`config.mk`:
```
export PLATFORM = ihp-sg13g2
export DESIGN_NAME = ysyx_2022040010_axi_arbiter
export DESIGN_NICKNAME = d
export VERILOG_FILES = /design/src/rtl/ysyx_2022040010_axi_arbiter_pkg.sv /design/src/rtl/ysyx_2022040010_rr_arbiter.sv /design/src/rtl/ysyx_2022040010_axi_arbiter.sv
export SDC_FILE = /design/constraint.sdc
export NUM_CORES = 1
export LEC_CHECK = 0
export BUFFER_PORTS_ARGS = -buffer_cell sg13g2_buf_4
export CAP_MARGIN = 15
export CELL_PAD_IN_SITES_DETAIL_PLACEMENT = 2
export CELL_PAD_IN_SITES_GLOBAL_PLACEMENT = 2
export CORE_MARGIN = 30
export CORE_UTILIZATION = 30
export CTS_BUF_LIST = sg13g2_buf_8
export CTS_CLUSTER_DIAMETER = 120
export CTS_CLUSTER_SIZE = 8
export DETAILED_ROUTE_END_ITERATION = 12
export GPL_TIMING_DRIVEN = 0
export PLACE_DENSITY_LB_ADDON = 0.1
export SYNTH_ARGS = -nofsm -noshare
export SYNTH_HDL_FRONTEND = slang
export SYNTH_SLANG_ARGS = --single-unit
```
`constraint.sdc`:
```
create_clock -name clk -period 2.52 [get_ports clk]
set_input_delay 0.252 -clock clk [delete_from_list [all_inputs] [get_ports clk]]
set_output_delay 0.252 -clock clk [all_outputs]
set_load 0.005 [all_outputs]
```
`src/rtl/ysyx_2022040010_axi_arbiter_pkg.sv`:
```
// Purpose : shared types and constants for the cache-to-AXI arbiter slice
// Latency : n/a (declarations only)
// Backpressure: n/a
// Contents: FSM state encoding, AXI response codes, requestor port indices.
package ysyx_2022040010_axi_arbiter_pkg;

  typedef enum logic [2:0] {
    ST_IDLE   = 3'd0,
    ST_RD_AR  = 3'd1,
    ST_RD_R   = 3'd2,
    ST_WR_AWW = 3'd3,
    ST_WR_B   = 3'd4
  } state_e;

  localparam logic [1:0] RESP_OKAY    = 2'b00;
  localparam logic [1:0] RESP_SLVERR  = 2'b10;
  // Any response with bit 1 set (SLVERR/DECERR) is reported as an error.
  localparam int         RESP_ERR_BIT = 1;

  localparam int PORT_ICACHE  = 0;
  localparam int PORT_DCACHE  = 1;
  localparam int PORT_UNCACHE = 2;

  // Width of a port index; a single port still needs one bit.
  function automatic int idx_width(input int n);
    return (n > 1) ? $clog2(n) : 1;
  endfunction

endpackage

```
`src/rtl/ysyx_2022040010_rr_arbiter.sv`:
```
// Purpose : picks one requestor, round-robin from a rotating pointer or fixed lowest-index priority
// Latency : combinational grant; pointer updates on the clock edge that takes the grant
// Backpressure: none; the caller decides when a grant is consumed via advance
// Ports: clk/rst (async active-low); req N-bit request; advance consumes the grant;
//        gnt one-hot grant, gnt_idx its index, gnt_any set when any request is present.
module ysyx_2022040010_rr_arbiter #(
  parameter int N          = 3,
  parameter int FIXED_PRIO = 0,
  parameter int IDX_W      = 2
) (
  input  logic             clk,
  input  logic             rst,
  input  logic [N-1:0]     req,
  input  logic             advance,
  output logic [N-1:0]     gnt,
  output logic [IDX_W-1:0] gnt_idx,
  output logic             gnt_any
);

  logic [IDX_W-1:0] ptr;
  logic [IDX_W-1:0] base;
  logic [IDX_W-1:0] cand_idx;
  int               cand;

  // Fixed priority is round-robin with the search always starting at port 0.
  assign base = (FIXED_PRIO != 0) ? '0 : ptr;

  always_comb begin
    gnt      = '0;
    gnt_idx  = '0;
    gnt_any  = 1'b0;
    cand     = 0;
    cand_idx = '0;
    for (int off = 0; off < N; off++) begin
      cand = int'(base) + off;
      if (cand >= N) cand = cand - N;
      cand_idx = cand[IDX_W-1:0];
      if (!gnt_any && req[cand_idx]) begin
        gnt_any       = 1'b1;
        gnt_idx       = cand_idx;
        gnt[cand_idx] = 1'b1;
      end
    end
  end

  always_ff @(posedge clk or negedge rst) begin
    if (!rst) begin
      ptr <= '0;
    end else if (advance && gnt_any) begin
      ptr <= (gnt_idx == IDX_W'(N - 1)) ? '0 : gnt_idx + IDX_W'(1);
    end
  end

endmodule

```
`src/rtl/ysyx_2022040010_axi_arbiter.sv`:
```
// Purpose : arbitrates icache/dcache/uncache refill requests onto one AXI4-lite style master
// Latency : zero-wait slave gives rsp_valid_o three edges after the accept edge; one transaction in flight
// Backpressure: requestors hold req_valid_i until req_ready_o; AXI valids held until the slave handshakes
// Ports: clk/rst (async active-low); req_* packed per-port request; rsp_* owner-routed completion;
//        stallreq_o pipeline stall; ar/r/aw/w/b AXI master channels (ID = granted port index).
module ysyx_2022040010_axi_arbiter
  import ysyx_2022040010_axi_arbiter_pkg::*;
#(
  parameter int N_PORTS    = 3,
  parameter int ADDR_W     = 32,
  parameter int DATA_W     = 64,
  parameter int ID_W       = 4,
  parameter int FIXED_PRIO = 0
) (
  input  logic                        clk,
  input  logic                        rst,
  input  logic [N_PORTS-1:0]          req_valid_i,
  output logic [N_PORTS-1:0]          req_ready_o,
  input  logic [N_PORTS-1:0]          req_we_i,
  input  logic [N_PORTS*ADDR_W-1:0]   req_addr_i,
  input  logic [N_PORTS*DATA_W-1:0]   req_wdata_i,
  input  logic [N_PORTS*DATA_W/8-1:0] req_mask_i,
  output logic [N_PORTS-1:0]          rsp_valid_o,
  output logic [DATA_W-1:0]           rsp_rdata_o,
  output logic                        rsp_err_o,
  output logic                        stallreq_o,
  output logic                        ar_valid_o,
  input  logic                        ar_ready_i,
  output logic [ID_W-1:0]             ar_id_o,
  output logic [ADDR_W-1:0]           ar_addr_o,
  input  logic                        r_valid_i,
  output logic                        r_ready_o,
  input  logic [ID_W-1:0]             r_id_i,
  input  logic [DATA_W-1:0]           r_data_i,
  input  logic [1:0]                  r_resp_i,
  output logic                        aw_valid_o,
  input  logic                        aw_ready_i,
  output logic [ID_W-1:0]             aw_id_o,
  output logic [ADDR_W-1:0]           aw_addr_o,
  output logic                        w_valid_o,
  input  logic                        w_ready_i,
  output logic [DATA_W-1:0]           w_data_o,
  output logic [DATA_W/8-1:0]         w_strb_o,
  input  logic                        b_valid_i,
  output logic                        b_ready_o,
  input  logic [ID_W-1:0]             b_id_i,
  input  logic [1:0]                  b_resp_i
);

  localparam int IDX_W  = idx_width(N_PORTS);
  localparam int STRB_W = DATA_W / 8;

  typedef struct packed {
    logic              we;
    logic [IDX_W-1:0]  owner;
    logic [ADDR_W-1:0] addr;
    logic [DATA_W-1:0] wdata;
    logic [STRB_W-1:0] strb;
  } txn_t;

  state_e state, state_nxt;
  txn_t   txn;

  logic [N_PORTS-1:0] gnt_oh;
  logic [IDX_W-1:0]   gnt_idx;
  logic               gnt_any;
  logic               take_grant;

  logic [ID_W-1:0]    owner_id;
  logic               ar_hs, r_hit, aw_hs, w_hs, b_hs;
  logic               aw_done, w_done;

  logic [N_PORTS-1:0] req_ready_nxt, rsp_valid_nxt;
  logic [DATA_W-1:0]  rsp_rdata_nxt;
  logic               rsp_err_nxt;
  logic               ar_valid_nxt, r_ready_nxt, aw_valid_nxt, w_valid_nxt, b_ready_nxt;
  logic               aw_done_nxt, w_done_nxt;
  logic               unused_ok;

  // B carries no payload to check against the owner; only one write is ever in flight.
  assign unused_ok = ^{r_resp_i[0], b_resp_i[0], b_id_i};

  assign take_grant = (state == ST_IDLE) && gnt_any;

  ysyx_2022040010_rr_arbiter #(
    .N          (N_PORTS),
    .FIXED_PRIO (FIXED_PRIO),
    .IDX_W      (IDX_W)
  ) u_rr (
    .clk     (clk),
    .rst     (rst),
    .req     (req_valid_i),
    .advance (take_grant),
    .gnt     (gnt_oh),
    .gnt_idx (gnt_idx),
    .gnt_any (gnt_any)
  );

  assign owner_id = ID_W'(txn.owner);
  assign ar_hs    = ar_valid_o && ar_ready_i;
  // Beats for other IDs are still accepted (r_ready_o high) but never completed.
  assign r_hit    = r_valid_i && r_ready_o && (r_id_i == owner_id);
  assign aw_hs    = aw_valid_o && aw_ready_i;
  assign w_hs     = w_valid_o && w_ready_i;
  assign b_hs     = b_valid_i && b_ready_o;

  assign stallreq_o = (|req_valid_i) || (state != ST_IDLE);

  // State register
  always_ff @(posedge clk or negedge rst) begin
    if (!rst) state <= ST_IDLE;
    else      state <= state_nxt;
  end

  // Next-state logic
  always_comb begin
    state_nxt = state;
    unique case (state)
      ST_IDLE:   if (gnt_any) state_nxt = req_we_i[gnt_idx] ? ST_WR_AWW : ST_RD_AR;
      ST_RD_AR:  if (ar_hs) state_nxt = ST_RD_R;
      ST_RD_R:   if (r_hit) state_nxt = ST_IDLE;
      ST_WR_AWW: if ((aw_done || aw_hs) && (w_done || w_hs)) state_nxt = ST_WR_B;
      ST_WR_B:   if (b_hs) state_nxt = ST_IDLE;
      default:   state_nxt = ST_IDLE;
    endcase
  end

  // Output logic: next values of the registered outputs
  always_comb begin
    req_ready_nxt = '0;
    rsp_valid_nxt = '0;
    rsp_rdata_nxt = rsp_rdata_o;
    rsp_err_nxt   = rsp_err_o;
    if (state == ST_IDLE) req_ready_nxt = gnt_oh;

    // The request channel sits low for the first cycle in the new state, so
    // every AXI valid rises the cycle after req_ready_o.
    ar_valid_nxt = (state == ST_RD_AR) && (state_nxt == ST_RD_AR);
    r_ready_nxt  = (state_nxt == ST_RD_R);

    aw_done_nxt  = (state == ST_WR_AWW) && (aw_done || aw_hs);
    w_done_nxt   = (state == ST_WR_AWW) && (w_done || w_hs);
    aw_valid_nxt = (state == ST_WR_AWW) && (state_nxt == ST_WR_AWW) && !aw_done_nxt;
    w_valid_nxt  = (state == ST_WR_AWW) && (state_nxt == ST_WR_AWW) && !w_done_nxt;
    b_ready_nxt  = (state_nxt == ST_WR_B);

    if ((state == ST_RD_R) && r_hit) begin
      rsp_valid_nxt[txn.owner] = 1'b1;
      rsp_rdata_nxt            = r_data_i;
      rsp_err_nxt              = r_resp_i[RESP_ERR_BIT];
    end
    if ((state == ST_WR_B) && b_hs) begin
      rsp_valid_nxt[txn.owner] = 1'b1;
      rsp_rdata_nxt            = '0;
      rsp_err_nxt              = b_resp_i[RESP_ERR_BIT];
    end
  end

  always_ff @(posedge clk or negedge rst) begin
    if (!rst) begin
      req_ready_o <= '0;
      rsp_valid_o <= '0;
      rsp_rdata_o <= '0;
      rsp_err_o   <= 1'b0;
      ar_valid_o  <= 1'b0;
      r_ready_o   <= 1'b0;
      aw_valid_o  <= 1'b0;
      w_valid_o   <= 1'b0;
      b_ready_o   <= 1'b0;
      aw_done     <= 1'b0;
      w_done      <= 1'b0;
    end else begin
      req_ready_o <= req_ready_nxt;
      rsp_valid_o <= rsp_valid_nxt;
      rsp_rdata_o <= rsp_rdata_nxt;
      rsp_err_o   <= rsp_err_nxt;
      ar_valid_o  <= ar_valid_nxt;
      r_ready_o   <= r_ready_nxt;
      aw_valid_o  <= aw_valid_nxt;
      w_valid_o   <= w_valid_nxt;
      b_ready_o   <= b_ready_nxt;
      aw_done     <= aw_done_nxt;
      w_done      <= w_done_nxt;
    end
  end

  // Request is captured at grant so the requestor may withdraw right after accept.
  always_ff @(posedge clk or negedge rst) begin
    if (!rst) begin
      txn <= '0;
    end else if (take_grant) begin
      txn.we    <= req_we_i[gnt_idx];
      txn.owner <= gnt_idx;
      txn.addr  <= req_addr_i[gnt_idx*ADDR_W +: ADDR_W];
      txn.wdata <= req_wdata_i[gnt_idx*DATA_W +: DATA_W];
      txn.strb  <= req_mask_i[gnt_idx*STRB_W +: STRB_W];
    end
  end

  assign ar_id_o   = owner_id;
  assign ar_addr_o = txn.addr;
  assign aw_id_o   = owner_id;
  assign aw_addr_o = txn.addr;
  assign w_data_o  = txn.wdata;
  assign w_strb_o  = txn.strb;

endmodule
```
After elaboration in Yosys (flattened, before gate mapping)
Cells that the tools add are included.
Storage, ports and cells
  register bits after elaboration: 189
  input port bits: 401
  output and inout port bits: 221
  logic and storage cells: 128
Cells by class
  add/subtract/negate cells: 6
  magnitude comparators: 12
  equal/unequal tests: 10
  shifts and indexed selects: 3
  mux-type cells: 43
  bitwise operators: 3
  reduce and logical (&&, ||, !) cells: 34
Operators by type and width (count)
  $shiftx A192 B9 Y64: 1
  $mux W64: 2
  $shiftx A96 B8 Y32: 1
  $mux W3: 11
  $shiftx A24 B6 Y8: 1
  $logic_and A1 B1 Y1: 23
  $mux W2: 8
  $lt A2 B3 Y1 const B: 5
  $pmux W3 S5: 1
  $mux W1: 13
  $eq A3 B2 Y1 const B: 4
  $or A3 B3 Y3: 3
  $bmux W1 S2: 4
  $demux W1 S2: 4
  $ge A2 B1 Y1 const B: 4
  $eq A3 B1 Y1 const B: 2
  $eq A3 B3 Y1 const B: 2
  $ge A3 B2 Y1 const B: 2
  $eq A4 B2 Y1: 1
  $logic_not A1 Y1: 4
  $sub A2 B1 Y2 const B: 2
  $add A2 B1 Y3 const B: 1
  $add A2 B2 Y3 const B: 1
  $logic_not A3 Y1: 1
  8 further kinds: 10

Longest topological paths before layout
Gate-level depths: netlist (run 1).
  word-level depth: 19
  gate-level depth with buffers: 10
  gate-level depth less buffers: 5

By module
From an unflattened synthesis (run 1), not the netlist that was laid out.
Second synthesis, totals
  cells, all modules: 942
  area total of the unflattened synthesis: 17350.7 um^2
Modules (own cells, without submodules)
  ysyx_2022040010_axi_arbiter: times used 1, cells each 912, area each 17004.2 um^2, seq. area each 9111.9 um^2
  ysyx_2022040010_rr_arbiter: times used 1, cells each 30, area each 346.5 um^2, seq. area each 98.0 um^2

Worst setup path before layout (run 1)
OpenSTA, ideal clock, no wires.
  path type: register to register
  start: reg u_rr.ptr[1] (netlist: u_rr.base[1])
  end: reg txn (netlist bit ar_addr_o[0])
  data arrival time: 0.973 ns
  data required time: 2.387 ns
  setup slack: 1.414 ns
  stages on the path, launching flop included: 10
  cells stage by stage: dfrbpq_1 > buf_8 > nand2b_2 > a21o_1 > buf_8 > buf_16 > buf_8 > a21o_1 > o21ai_1 > a221oi_1
On the way
  longest elaborated chain between the ends: 12
Ends and longest elaborated chain
  start: declaration: RTL line ysyx_2022040010_rr_arbiter.sv:20  | logic [IDX_W-1:0] ptr;
  start signal: assignment: RTL line ysyx_2022040010_rr_arbiter.sv:50  | ptr <= (gnt_idx == IDX_W'(N - 1)) ? '0 : gnt_idx + IDX_W'(1);
  branches (longest 12 deep; another with $add A2 B1 Y3)
  end: declaration: RTL line ysyx_2022040010_axi_arbiter.sv:62  | txn_t txn;
Several ways; the timed one is not identified. The select of a mux whose other input is x is not followed.
A chain may end at the register's enable or synchronous reset.

Final worst setup path (run 1)
  start: reg u_rr.ptr[1] (netlist: u_rr.base[1])
  end: reg txn (netlist bit w_data_o[45])
On the way
  longest elaborated chain between the ends: 12
Ends and longest elaborated chain
  branches (longest 12 deep; another with $add A2 B1 Y3)
Several ways; the timed one is not identified. The select of a mux whose other input is x is not followed.

==> results.toml, run 1 <==
[die]
die_h_um = 306
num_rows = 65
ios = 622
tap_cells = 0
fp.dieW_um = 306
die_area_um2 = 93800
core_area_um2 = 60400
initial_core_util_pct = 30.1

[global_routing]
grt_max_degree = 17
grt_pass1_wl_um = 117000
antenna_found_initial = 0
grt_overflow_total = 0
grt_pass1_vias = 12616
grtUsageTotal_pct = 11.7

[finish]
syn2layout_area_growth_pct = 60.0
drive_gt1_share_pct = 37.9
stdcell_count = 1951
nets = 2349
layout_commonest_cell = "buf_4"
antenna_cells = 0
mostFrequentLayoutCells = "635 x buf_4, 223 x o21ai_1, 187 x dfrbpq_1, 185 x buf_1, 131 x inv_1"
utilization_pct = 48.2

[timing]
finClkSkew_ns = 0.00831
report.final.hold_viol_count = 0
period_needed_ns = 1.98
worstMarginPinSlew_ns = 0.359
drv_fanout = 1
max_freq_mhz = 504
finalSetupViolCount = 0
maxSlewViolCount = 0
grt_setup_unrepaired = "false"
maxSlewHeadroom_pct = 85.7
min_period_over_period_pct = 78.7
setup_tns_ns = 0

[placed_design]
hpwl_um = 74100
numPortBuffers = 610
place.gp.congestion = 0.644
place_inst = 1897

[drt]
wl_metal2_um = 43500
drt-vias-per-instance = 5.73
wl_um = 86000
ant_nets = 0
dr.first_iter.drc_count = 465
vias = 11185
detail_route.first_pass.iterations = 4
wire_per_inst_um = 44.1
drc = 0
wl_metal3_um = 41000
wl_metal4_um = 1400

[clocking]
cts_setup_buffers = 0
ctsRootBufferMaster = "buf_8"
numCtsBuffers = 49
path_clk_slew_ns = 0.03
clock_latency_ns = 0.32
cts_num_sinks = 187
clockBufferDepth = 3
cts_resized = 0
htreeDepth = 5
cts_hold_buf = 0
tritoncts = "built"

[worst_setup_path]
slowest_stage = "buf_1"
crit_arrival_ns = 2.15
path_common_cell = "buf_8"
crit_path_max_fanout = 8
cp_cell_sequence = "buf_8 > nand2b_2 > a21o_1 > buf_8 > buf_16 > buf_1 > buf_8 > buf_1 > a21o_1 > o21ai_1 > a221oi_1"
end_kind = "register"
crit_type = "reg -> reg"
crit_required_ns = 2.69
start_kind = "register"
timing.critical_path.from = "u_rr.base[1]"
rr_startpoint = "u_rr.base[1]"
max_stage_delay_ns = 0.29

[flow_run]
maxCapViolations = 0

[logic_synthesis]
synth_top_cell_by_area = "dfrbpq_1"
syn-cell-area_um2 = 18200
synth_top_area_share_pct = 50.3
ys_warn_count = 1
synthCells = 1166
yosys.cell_types.count = 31
synth_area_per_cell_um2 = 15.6
synth.area.top_cells = "dfrbpq_1 50%, o21ai_1 11%, a21oi_1 5.0%"
yosysSeqAreaShare_pct = 50.3
synth-seq-cells = 187

[power_and_ir_drop]
switchingPower_mw = 3.63
pwr-share-seq_pct = 45.8
internal_power_mw = 9.42
comb_power_share_pct = 35.8
vdd_drop_max_mv = 11.8
swShare_pct = 27.8
power_per_cell_area_nw_per_um2 = 449
leakagePower_nw = 2170
p_clk_share_pct = 18.4

[worst_hold_path]
hold_class = "in -> reg"
min_from = "b_valid_i"

[status]
status = "finished with violations"
violations = "fanout limit"
## cells in the mapped netlist
library cell	count
nor3_1	1
nor2_1	67
nor2b_1	7
nor4_1	1
a21o_1	63
buf_16	1
and4_1	2
inv_1	126
nor3_2	4
a221oi_1	57
or2_1	52
nor2_2	3
buf_2	26
nand2_1	118
a22oi_1	1
nand3b_1	1
nand2b_2	2
dfrbpq_1	187
nand2b_1	4
a21oi_1	100
and3_1	1
xnor2_1	2
and2_1	1
tielo	1
nand3_1	2
buf_4	25
buf_1	67
and3_2	1
buf_8	19
nand4_1	1
o21ai_1	223
## power groups by stage
stage	clock network (mW)	registers [mW]	logic (mW)
finish	2.40	5.98	4.68
detailed placement	0	6.01	4.74
CTS	2.43	5.99	4.75
global route	2.55	6.06	5.10
global placement	0	5.99	4.43
floorplan	0	5.90	1.73
## per-layer routing
metal	vias up	global-route usage, %	share of wire [%]
Metal5	-	0	0.12
Metal4	2	0.283	1.6
Metal3	113	20.0	48
Metal2	5472	27.3	51
Metal1	5598	-	-
## cell type report
type,instances,area (um2)
Buffer,138,1580
Clock buffer,49,1160
Clock inverter,5,27.2
Fill cell,3904,31300
Inverter,126,686
Multi-Input combinational cell,714,6760
Sequential cell,187,9160
Tie cell,4,29.0
Timing Repair Buffer,728,9710
## critical path: cells and delay by family, from the launching register on
| family | cells | cell delay (ns) |
|---|---|---|
| buffers and inverters | 6 | 0.96 |
| AOI/OAI and AO/OA | 4 | 0.51 |
| DFF | 1 | 0.26 |
| and+or+nand+nor | 1 | 0.11 |
## final timing paths
check | to | slack (ns) | cells after the start
min in group asynchronous | w_data_o[61] | 0.57 | 3
hold / removal | b_ready_o | 0.10 | 2
setup / recovery | w_data_o[45] | 0.54 | 11
max in group asynchronous | ar_addr_o[26] | 1.27 | 5
setup reg to reg | w_data_o[45] | 0.54 | 11
hold reg to reg | w_data_o[28] | 0.28 | 2
## logic make-up after synthesis
group | Yosys count | share of synthesized area [%]
buffers and inverters | 264 | 12.4
AND/OR/NAND/NOR | 268 | 11.9
AO/OA/AOI/OAI | 444 | 25.1
flip-flops | 187 | 50.3
XOR/XNOR | 2 | 0.160
other | 1 | 0.0399
## per-stage QoR
step | total power, mW | instance area [um2] | setup slack (ns) | hold WS [ns]
6_report | 13.1 | 29100 | 0.538 | 0.102
5_1_grt | 13.7 | 29100 | 0.396 | 0.0597
3_3_place_gp | 10.4 | 27100 | 0.644 | 0.274
2_1_floorplan | 7.63 | 18200 | 1.41 | 0.270
3_5_place_dp | 10.7 | 27900 | 0.464 | 0.278
4_1_cts | 13.2 | 29100 | 0.491 | 0.0710
## registers in the layout, indices dropped and copies added, names as in the netlist
name         cells
rsp_rdata_o     64
w_valid_o        1
req_ready_o      3
ar_addr_o       32
ar_id_o          1
w_done           1
r_ready_o        1
ar_valid_o       1
b_ready_o        1
rsp_valid_o      3
aw_valid_o       1
w_strb_o         8
state            2
rsp_err_o        1
aw_done          1
u_rr.base        2
w_data_o        64
Power figures use the tool's default switching activity.
==> run 2: changes to the inputs <==
--- a/config.mk
+++ b/config.mk
@@ -10,7 +10,7 @@
 export CELL_PAD_IN_SITES_DETAIL_PLACEMENT = 2
 export CELL_PAD_IN_SITES_GLOBAL_PLACEMENT = 2
 export CORE_MARGIN = 30
-export CORE_UTILIZATION = 30
+export CORE_UTILIZATION = 25
 export CTS_BUF_LIST = sg13g2_buf_8
 export CTS_CLUSTER_DIAMETER = 120
 export CTS_CLUSTER_SIZE = 8
==> constraint.sdc (replaced) <==
create_clock -name clk -period 1.7 [get_ports clk]
set_input_delay 0.17 -clock clk [delete_from_list [all_inputs] [get_ports clk]]
set_output_delay 0.17 -clock clk [all_outputs]
set_load 0.005 [all_outputs]
==> run 2 against run 1 <==
  * Largest cell class unchanged
  * Highest routed layer is now Metal4
  * The flow still finishes with violations (fanout limit)
  * Global-route usage fell by 1.0 points
  * First-iteration DRC count up 1.1%
  * Clock skew increased by 0.0047 ns
  * Critical path type unchanged
  * Maximum frequency grew 27%
==> results.toml, run 2 (synthesis gave the netlist of run 1 again) <==
[die]
num_rows = 71
die_area_um2 = 109000
core_area_um2 = 72300
ios = 622
die_h_um = 330
tap_cells = 0
initial_core_util_pct = 25.2
fp.dieW_um = 330

[timing]
min_period_over_period_pct = 91.6
fin_hold_ws_ns = 0.0408
finalSetupViolCount = 0
maxSlewViolCount = 0
grt_setup_unrepaired = "false"
period_needed_ns = 1.56
worstMarginPinSlew_ns = 0.291
report.final.hold_viol_count = 0
finClkSkew_ns = 0.0130
maxSlewHeadroom_pct = 88.4
max_freq_mhz = 642
setup_tns_ns = 0
drv_fanout = 1

[worst_setup_path]
timing.critical_path.from = "b_ready_o"
end_kind = "register"
cp_num_buf_inv = 7
slowest_stage = "buf_2"
start_kind = "register"
ff2ff_path_depth = 10
crit_type = "reg -> reg"
r2r_setup_slack_ns = 0.14
r2r_end = "ar_addr_o[4]"
cp_cell_sequence = "buf_4 > buf_2 > nand2b_2 > nor2_2 > buf_4 > buf_8 > buf_4 > buf_1 > buf_2 > a221oi_1"
crit_path_max_fanout = 8
worst_path_dominant_cell_family = "buffers and inverters"
max_stage_delay_ns = 0.19
path_common_cell = "buf_4"
path_depth = 10
rr_startpoint = "b_ready_o"
crit_arrival_ns = 1.74
crit_required_ns = 1.88

[placed_design]
postPlaceCellArea_um2 = 27900
place.gp.congestion = 0.624
numPortBuffers = 610
hpwl_um = 77100

[drt]
ant_nets = 0
wl_metal4_um = 1210
wl_metal2_um = 48500
vias = 11542
wl_metal3_um = 42500
drc = 0
wire_per_inst_um = 44.9
dr.first_iter.drc_count = 470
drt-vias-per-instance = 5.62
wl_um = 92200
detail_route.first_pass.iterations = 4

[finish]
drive_gt1_share_pct = 37.7
syn2layout_area_growth_pct = 69.9
mostFrequentLayoutCells = "646 x buf_4, 223 x o21ai_1, 185 x dfrbpq_1, 154 x buf_1, 131 x inv_1"
layout_commonest_cell = "buf_4"
nets = 2452
antenna_cells = 0
utilization_pct = 42.8
fin_area_um2 = 30900

[power_and_ir_drop]
vdd_drop_max_mv = 17.7
pwr-share-seq_pct = 45.2
swShare_pct = 28.0
power_per_cell_area_nw_per_um2 = 637
internal_power_mw = 14.2
p_clk_share_pct = 17.9
comb_power_share_pct = 36.8
switchingPower_mw = 5.51
leakagePower_nw = 2830

[clocking]
clock_latency_ns = 0.33
path_clk_slew_ns = 0.03
ctsRootBufferMaster = "buf_8"
htreeDepth = 5
cts_num_sinks = 187
clockBufferDepth = 3
tritoncts = "built"
numCtsBuffers = 49

[global_routing]
grtUsageTotal_pct = 10.7
grt_overflow_total = 0
antenna_found_initial = 0
grt_pass1_wl_um = 123000
grt_pass1_vias = 13073
grt_max_degree = 17

[worst_hold_path]
hold_class = "in -> reg"
hold_depth = 3
whs_endpoint = "ar_addr_o[19]"
min_from = "req_addr_i[19]"

[status]
status = "finished with violations"
violations = "fanout limit"

[flow_run]
maxCapViolations = 0
-- run 2: stage by stage --
step                      setup WS [ns]  power, mW  cells
final                             0.144       19.7   2054
after global routing           0.000471       20.7   2054
after CTS                       0.00126       19.7   2033
after detailed placement         -0.376       16.0   1898
after global placement           -0.225       15.6   1779
after floorplan                   0.594       11.3   1169
-- run 2: layer usage --
layer,GRT usage (%),share of wire [%],vias to the layer above
Metal1,-,-,5817
Metal2,25.5,53,5643
Metal3,17.9,46,82
Metal4,0.145,1.3,0
Metal5,0,0,-
-- run 2: timing repair --
action | in CTS | in global routing
resized for setup | 25 | 23
setup buffers | 1 | 0
hold endpoints to repair | 80 | 21
pin swaps | 1 | 2
hold buffers | 80 | 21
setup endpoints to repair | 92 | 121
-- run 2: power by group through the flow --
stage	clock network, mW	logic [mW]	registers [mW]
3_3_place_gp	0	6.65	8.91
3_5_place_dp	0	7.08	8.94
4_1_cts	3.57	7.26	8.90
6_report	3.53	7.25	8.90
2_1_floorplan	0	2.56	8.75
5_1_grt	3.76	7.92	9.02
-- run 2: cell type report --
class | instances | area [um2]
flip-flops and latches | 187 | 9160
clock buffers | 49 | 1160
inverters | 126 | 686
multi-input cells | 714 | 6760
plain buffers | 138 | 1580
fillers | 4761 | 41400
tie cells | 4 | 29.0
clock inverters | 5 | 27.2
repair buffers | 831 | 11500
-- run 2: how the worst max path moves through the flow --
stage / endpoint / slack (ns)
4_1_cts: ar_addr_o[31] / 0.001
6_report: ar_addr_o[4] / 0.14
5_1_grt: ar_addr_o[20] / 0.0005
3_5_place_dp: w_data_o[44] / -0.38
3_3_place_gp: w_data_o[32] / -0.23
2_1_floorplan: ar_addr_o[0] / 0.59
-- run 2: worst min-delay path, cell delays in order --
cell      delay, ns
buf_4          0.06
inv_1          0.04
a221oi_1       0.06
==> run 3: changes to the inputs <==
--- a/config.mk
+++ b/config.mk
@@ -5,16 +5,16 @@
 export SDC_FILE = /design/constraint.sdc
 export NUM_CORES = 1
 export LEC_CHECK = 0
-export BUFFER_PORTS_ARGS = -buffer_cell sg13g2_buf_4
 export CAP_MARGIN = 15
 export CELL_PAD_IN_SITES_DETAIL_PLACEMENT = 2
 export CELL_PAD_IN_SITES_GLOBAL_PLACEMENT = 2
 export CORE_MARGIN = 30
-export CORE_UTILIZATION = 25
+export CORE_UTILIZATION = 34
 export CTS_BUF_LIST = sg13g2_buf_8
 export CTS_CLUSTER_DIAMETER = 120
 export CTS_CLUSTER_SIZE = 8
 export DETAILED_ROUTE_END_ITERATION = 12
+export DONT_BUFFER_PORTS = 1
 export GPL_TIMING_DRIVEN = 0
 export PLACE_DENSITY_LB_ADDON = 0.1
 export SYNTH_ARGS = -nofsm -noshare
==> run 3 against run 2 <==
  * The flow finishes with violations (hold timing, fanout limit)
  * Count of clock-buffer cells in the layout is the same
  * Worst setup slack lost 0.016 ns
  * Critical endpoint is now ar_addr_o[15]
  * Die area shrank 22%
  * Sequential power grew 5.8%
  * Largest cell class is now flip-flops and latches
  * Largest power group unchanged
  * Critical path depth is the same
==> results.toml, run 3 (synthesis gave the netlist of run 1 again) <==
[timing]
min_period_over_period_pct = 92.5
fin_ws_ns = 0.128
worstMarginPinSlew_ns = 0.610
report.final.hold_viol_count = 4
period_needed_ns = 1.57
max_freq_mhz = 636
setup_tns_ns = 0
fin_hold_ws_ns = -0.0274
maxSlewHeadroom_pct = 75.7
finClkSkew_ns = 0.00624
grt_setup_unrepaired = "false"
maxSlewViolCount = 0
finalSetupViolCount = 0
drv_fanout = 1

[drt]
wl_metal4_um = 1690
wl_metal2_um = 40100
vias = 9894
wire_per_inst_um = 54.1
ant_nets = 0
drt-vias-per-instance = 6.76
dr.first_iter.drc_count = 599
detail_route.first_pass.iterations = 4
wl_metal3_um = 37400
wl_um = 79200
drc = 0

[die]
fp.dieW_um = 291
ios = 622
core_area_um2 = 53200
initial_core_util_pct = 34.2
tap_cells = 0
die_area_um2 = 84900
die_h_um = 291
num_rows = 61

[clocking]
numCtsBuffers = 49
cts_num_sinks = 187
ctsRootBufferMaster = "buf_8"
clockBufferDepth = 3
path_clk_slew_ns = 0.03
clock_latency_ns = 0.32
htreeDepth = 5
tritoncts = "built"

[power_and_ir_drop]
leakagePower_nw = 2040
vdd_drop_max_mv = 13.1
power_per_cell_area_nw_per_um2 = 752

[worst_setup_path]
crit_arrival_ns = 1.74
path_common_cell = "buf_4"
crit_type = "reg -> reg"
cp_cell_sequence = "buf_8 > nand3b_1 > buf_4 > buf_2 > buf_4 > buf_4 > buf_1 > a21o_1 > o21ai_1 > a221oi_1"
slowest_stage = "dfrbpq_2"
max_stage_delay_ns = 0.21
r2r_setup_slack_ns = 0.13
cp_num_buf_inv = 6
worst_path_dominant_cell_family = "buffers and inverters"
crit_required_ns = 1.86
start_kind = "register"
crit_path_max_fanout = 8
end_kind = "register"

[global_routing]
grt_max_degree = 188
grt_overflow_total = 0
antenna_found_initial = 0
grtUsageTotal_pct = 11.8
grt_pass1_wl_um = 107000
grt_pass1_vias = 10873

[placed_design]
hpwl_um = 61900
post-place-ws_ns = -0.344
place.gp.congestion = 0.649
numPortBuffers = 0
postPlaceCellArea_um2 = 18800
place_inst = 1256

[status]
status = "finished with violations"
violations = "hold timing, fanout limit"

[finish]
mostFrequentLayoutCells = "223 x o21ai_1, 185 x dfrbpq_1, 152 x dlygate4sd3_1, 131 x inv_1, 123 x buf_1"
fin_area_um2 = 22700
utilization_pct = 42.6
nets = 1862
antenna_cells = 0
regArea_um2 = 9160
fill_cells = 3488
multi_input_area_um2 = 6760
drive_gt1_share_pct = 11.3
stdcell_count = 1464
syn2layout_area_growth_pct = 24.5
layout_commonest_cell = "o21ai_1"

[worst_hold_path]
hold_class = "in -> async"

[flow_run]
maxCapViolations = 0
run 3: final timing paths:
kind	start	end	cells after the start
min	rst	ar_addr_o[19]	0
max in group asynchronous	rst	ar_addr_o[30]	0
min reg2reg	rsp_rdata_o[56]	rsp_rdata_o[56]	2
min in group clk	req_wdata_i[76]	w_data_o[12]	2
max	u_rr.base[1]	ar_addr_o[15]	10
max reg2reg	u_rr.base[1]	ar_addr_o[15]	10
run 3: metrics by stage:
step | total power, mW | hold WS [ns]
global placement | 12.9 | 0.260
CTS | 17.0 | 0.0000220
global route | 17.9 | 0.000594
floorplan | 11.3 | 0.251
finish | 17.0 | -0.0274
detailed placement | 13.2 | 0.263
run 3: power breakdown:
part	switching, mW	internal, mW	total, mW
Sequential	1.20	8.22	9.42
Clock	1.41	2.12	3.54
Combinational	2.31	1.77	4.09
Total	4.93	12.1	17.0
run 3: final cells by class:
cell class | count | area share [%]
clock buffers | 49 | 5.10
inverters | 126 | 3.03
multi-input cells | 714 | 29.9
clock inverters | 5 | 0.120
repair buffers | 241 | 14.4
flip-flops and latches | 187 | 40.4
plain buffers | 138 | 6.97
tie cells | 4 | 0.128
run 3: what timing repair did:
action / CTS / global route
resized for setup: 22 / 24
endpoints found under the hold margin: 123 / 13
gates cloned: 0 / 0
hold buffers: 139 / 13
pin swaps: 1 / 3
setup endpoints to repair: 94 / 119
setup buffers: 2 / 0
run 3: per-layer routing:
metal / track usage (%) / vias up / part of all wire, %
Metal5: 0 / - / 0.013
Metal1: - / 4640 / -
Metal3: 20.0 / 161 / 47
Metal4: 0.211 / 4 / 2.1
Metal2: 27.9 / 5089 / 51
run 3: worst register-to-register path, stage by stage (launching register included):
cell and delay, ns:
dfrbpq_2 0.21, buf_8 0.10, nand3b_1 0.05, buf_4 0.13
buf_2 0.13, buf_4 0.15, buf_4 0.12, buf_1 0.16
a21o_1 0.17, o21ai_1 0.07, a221oi_1 0.15
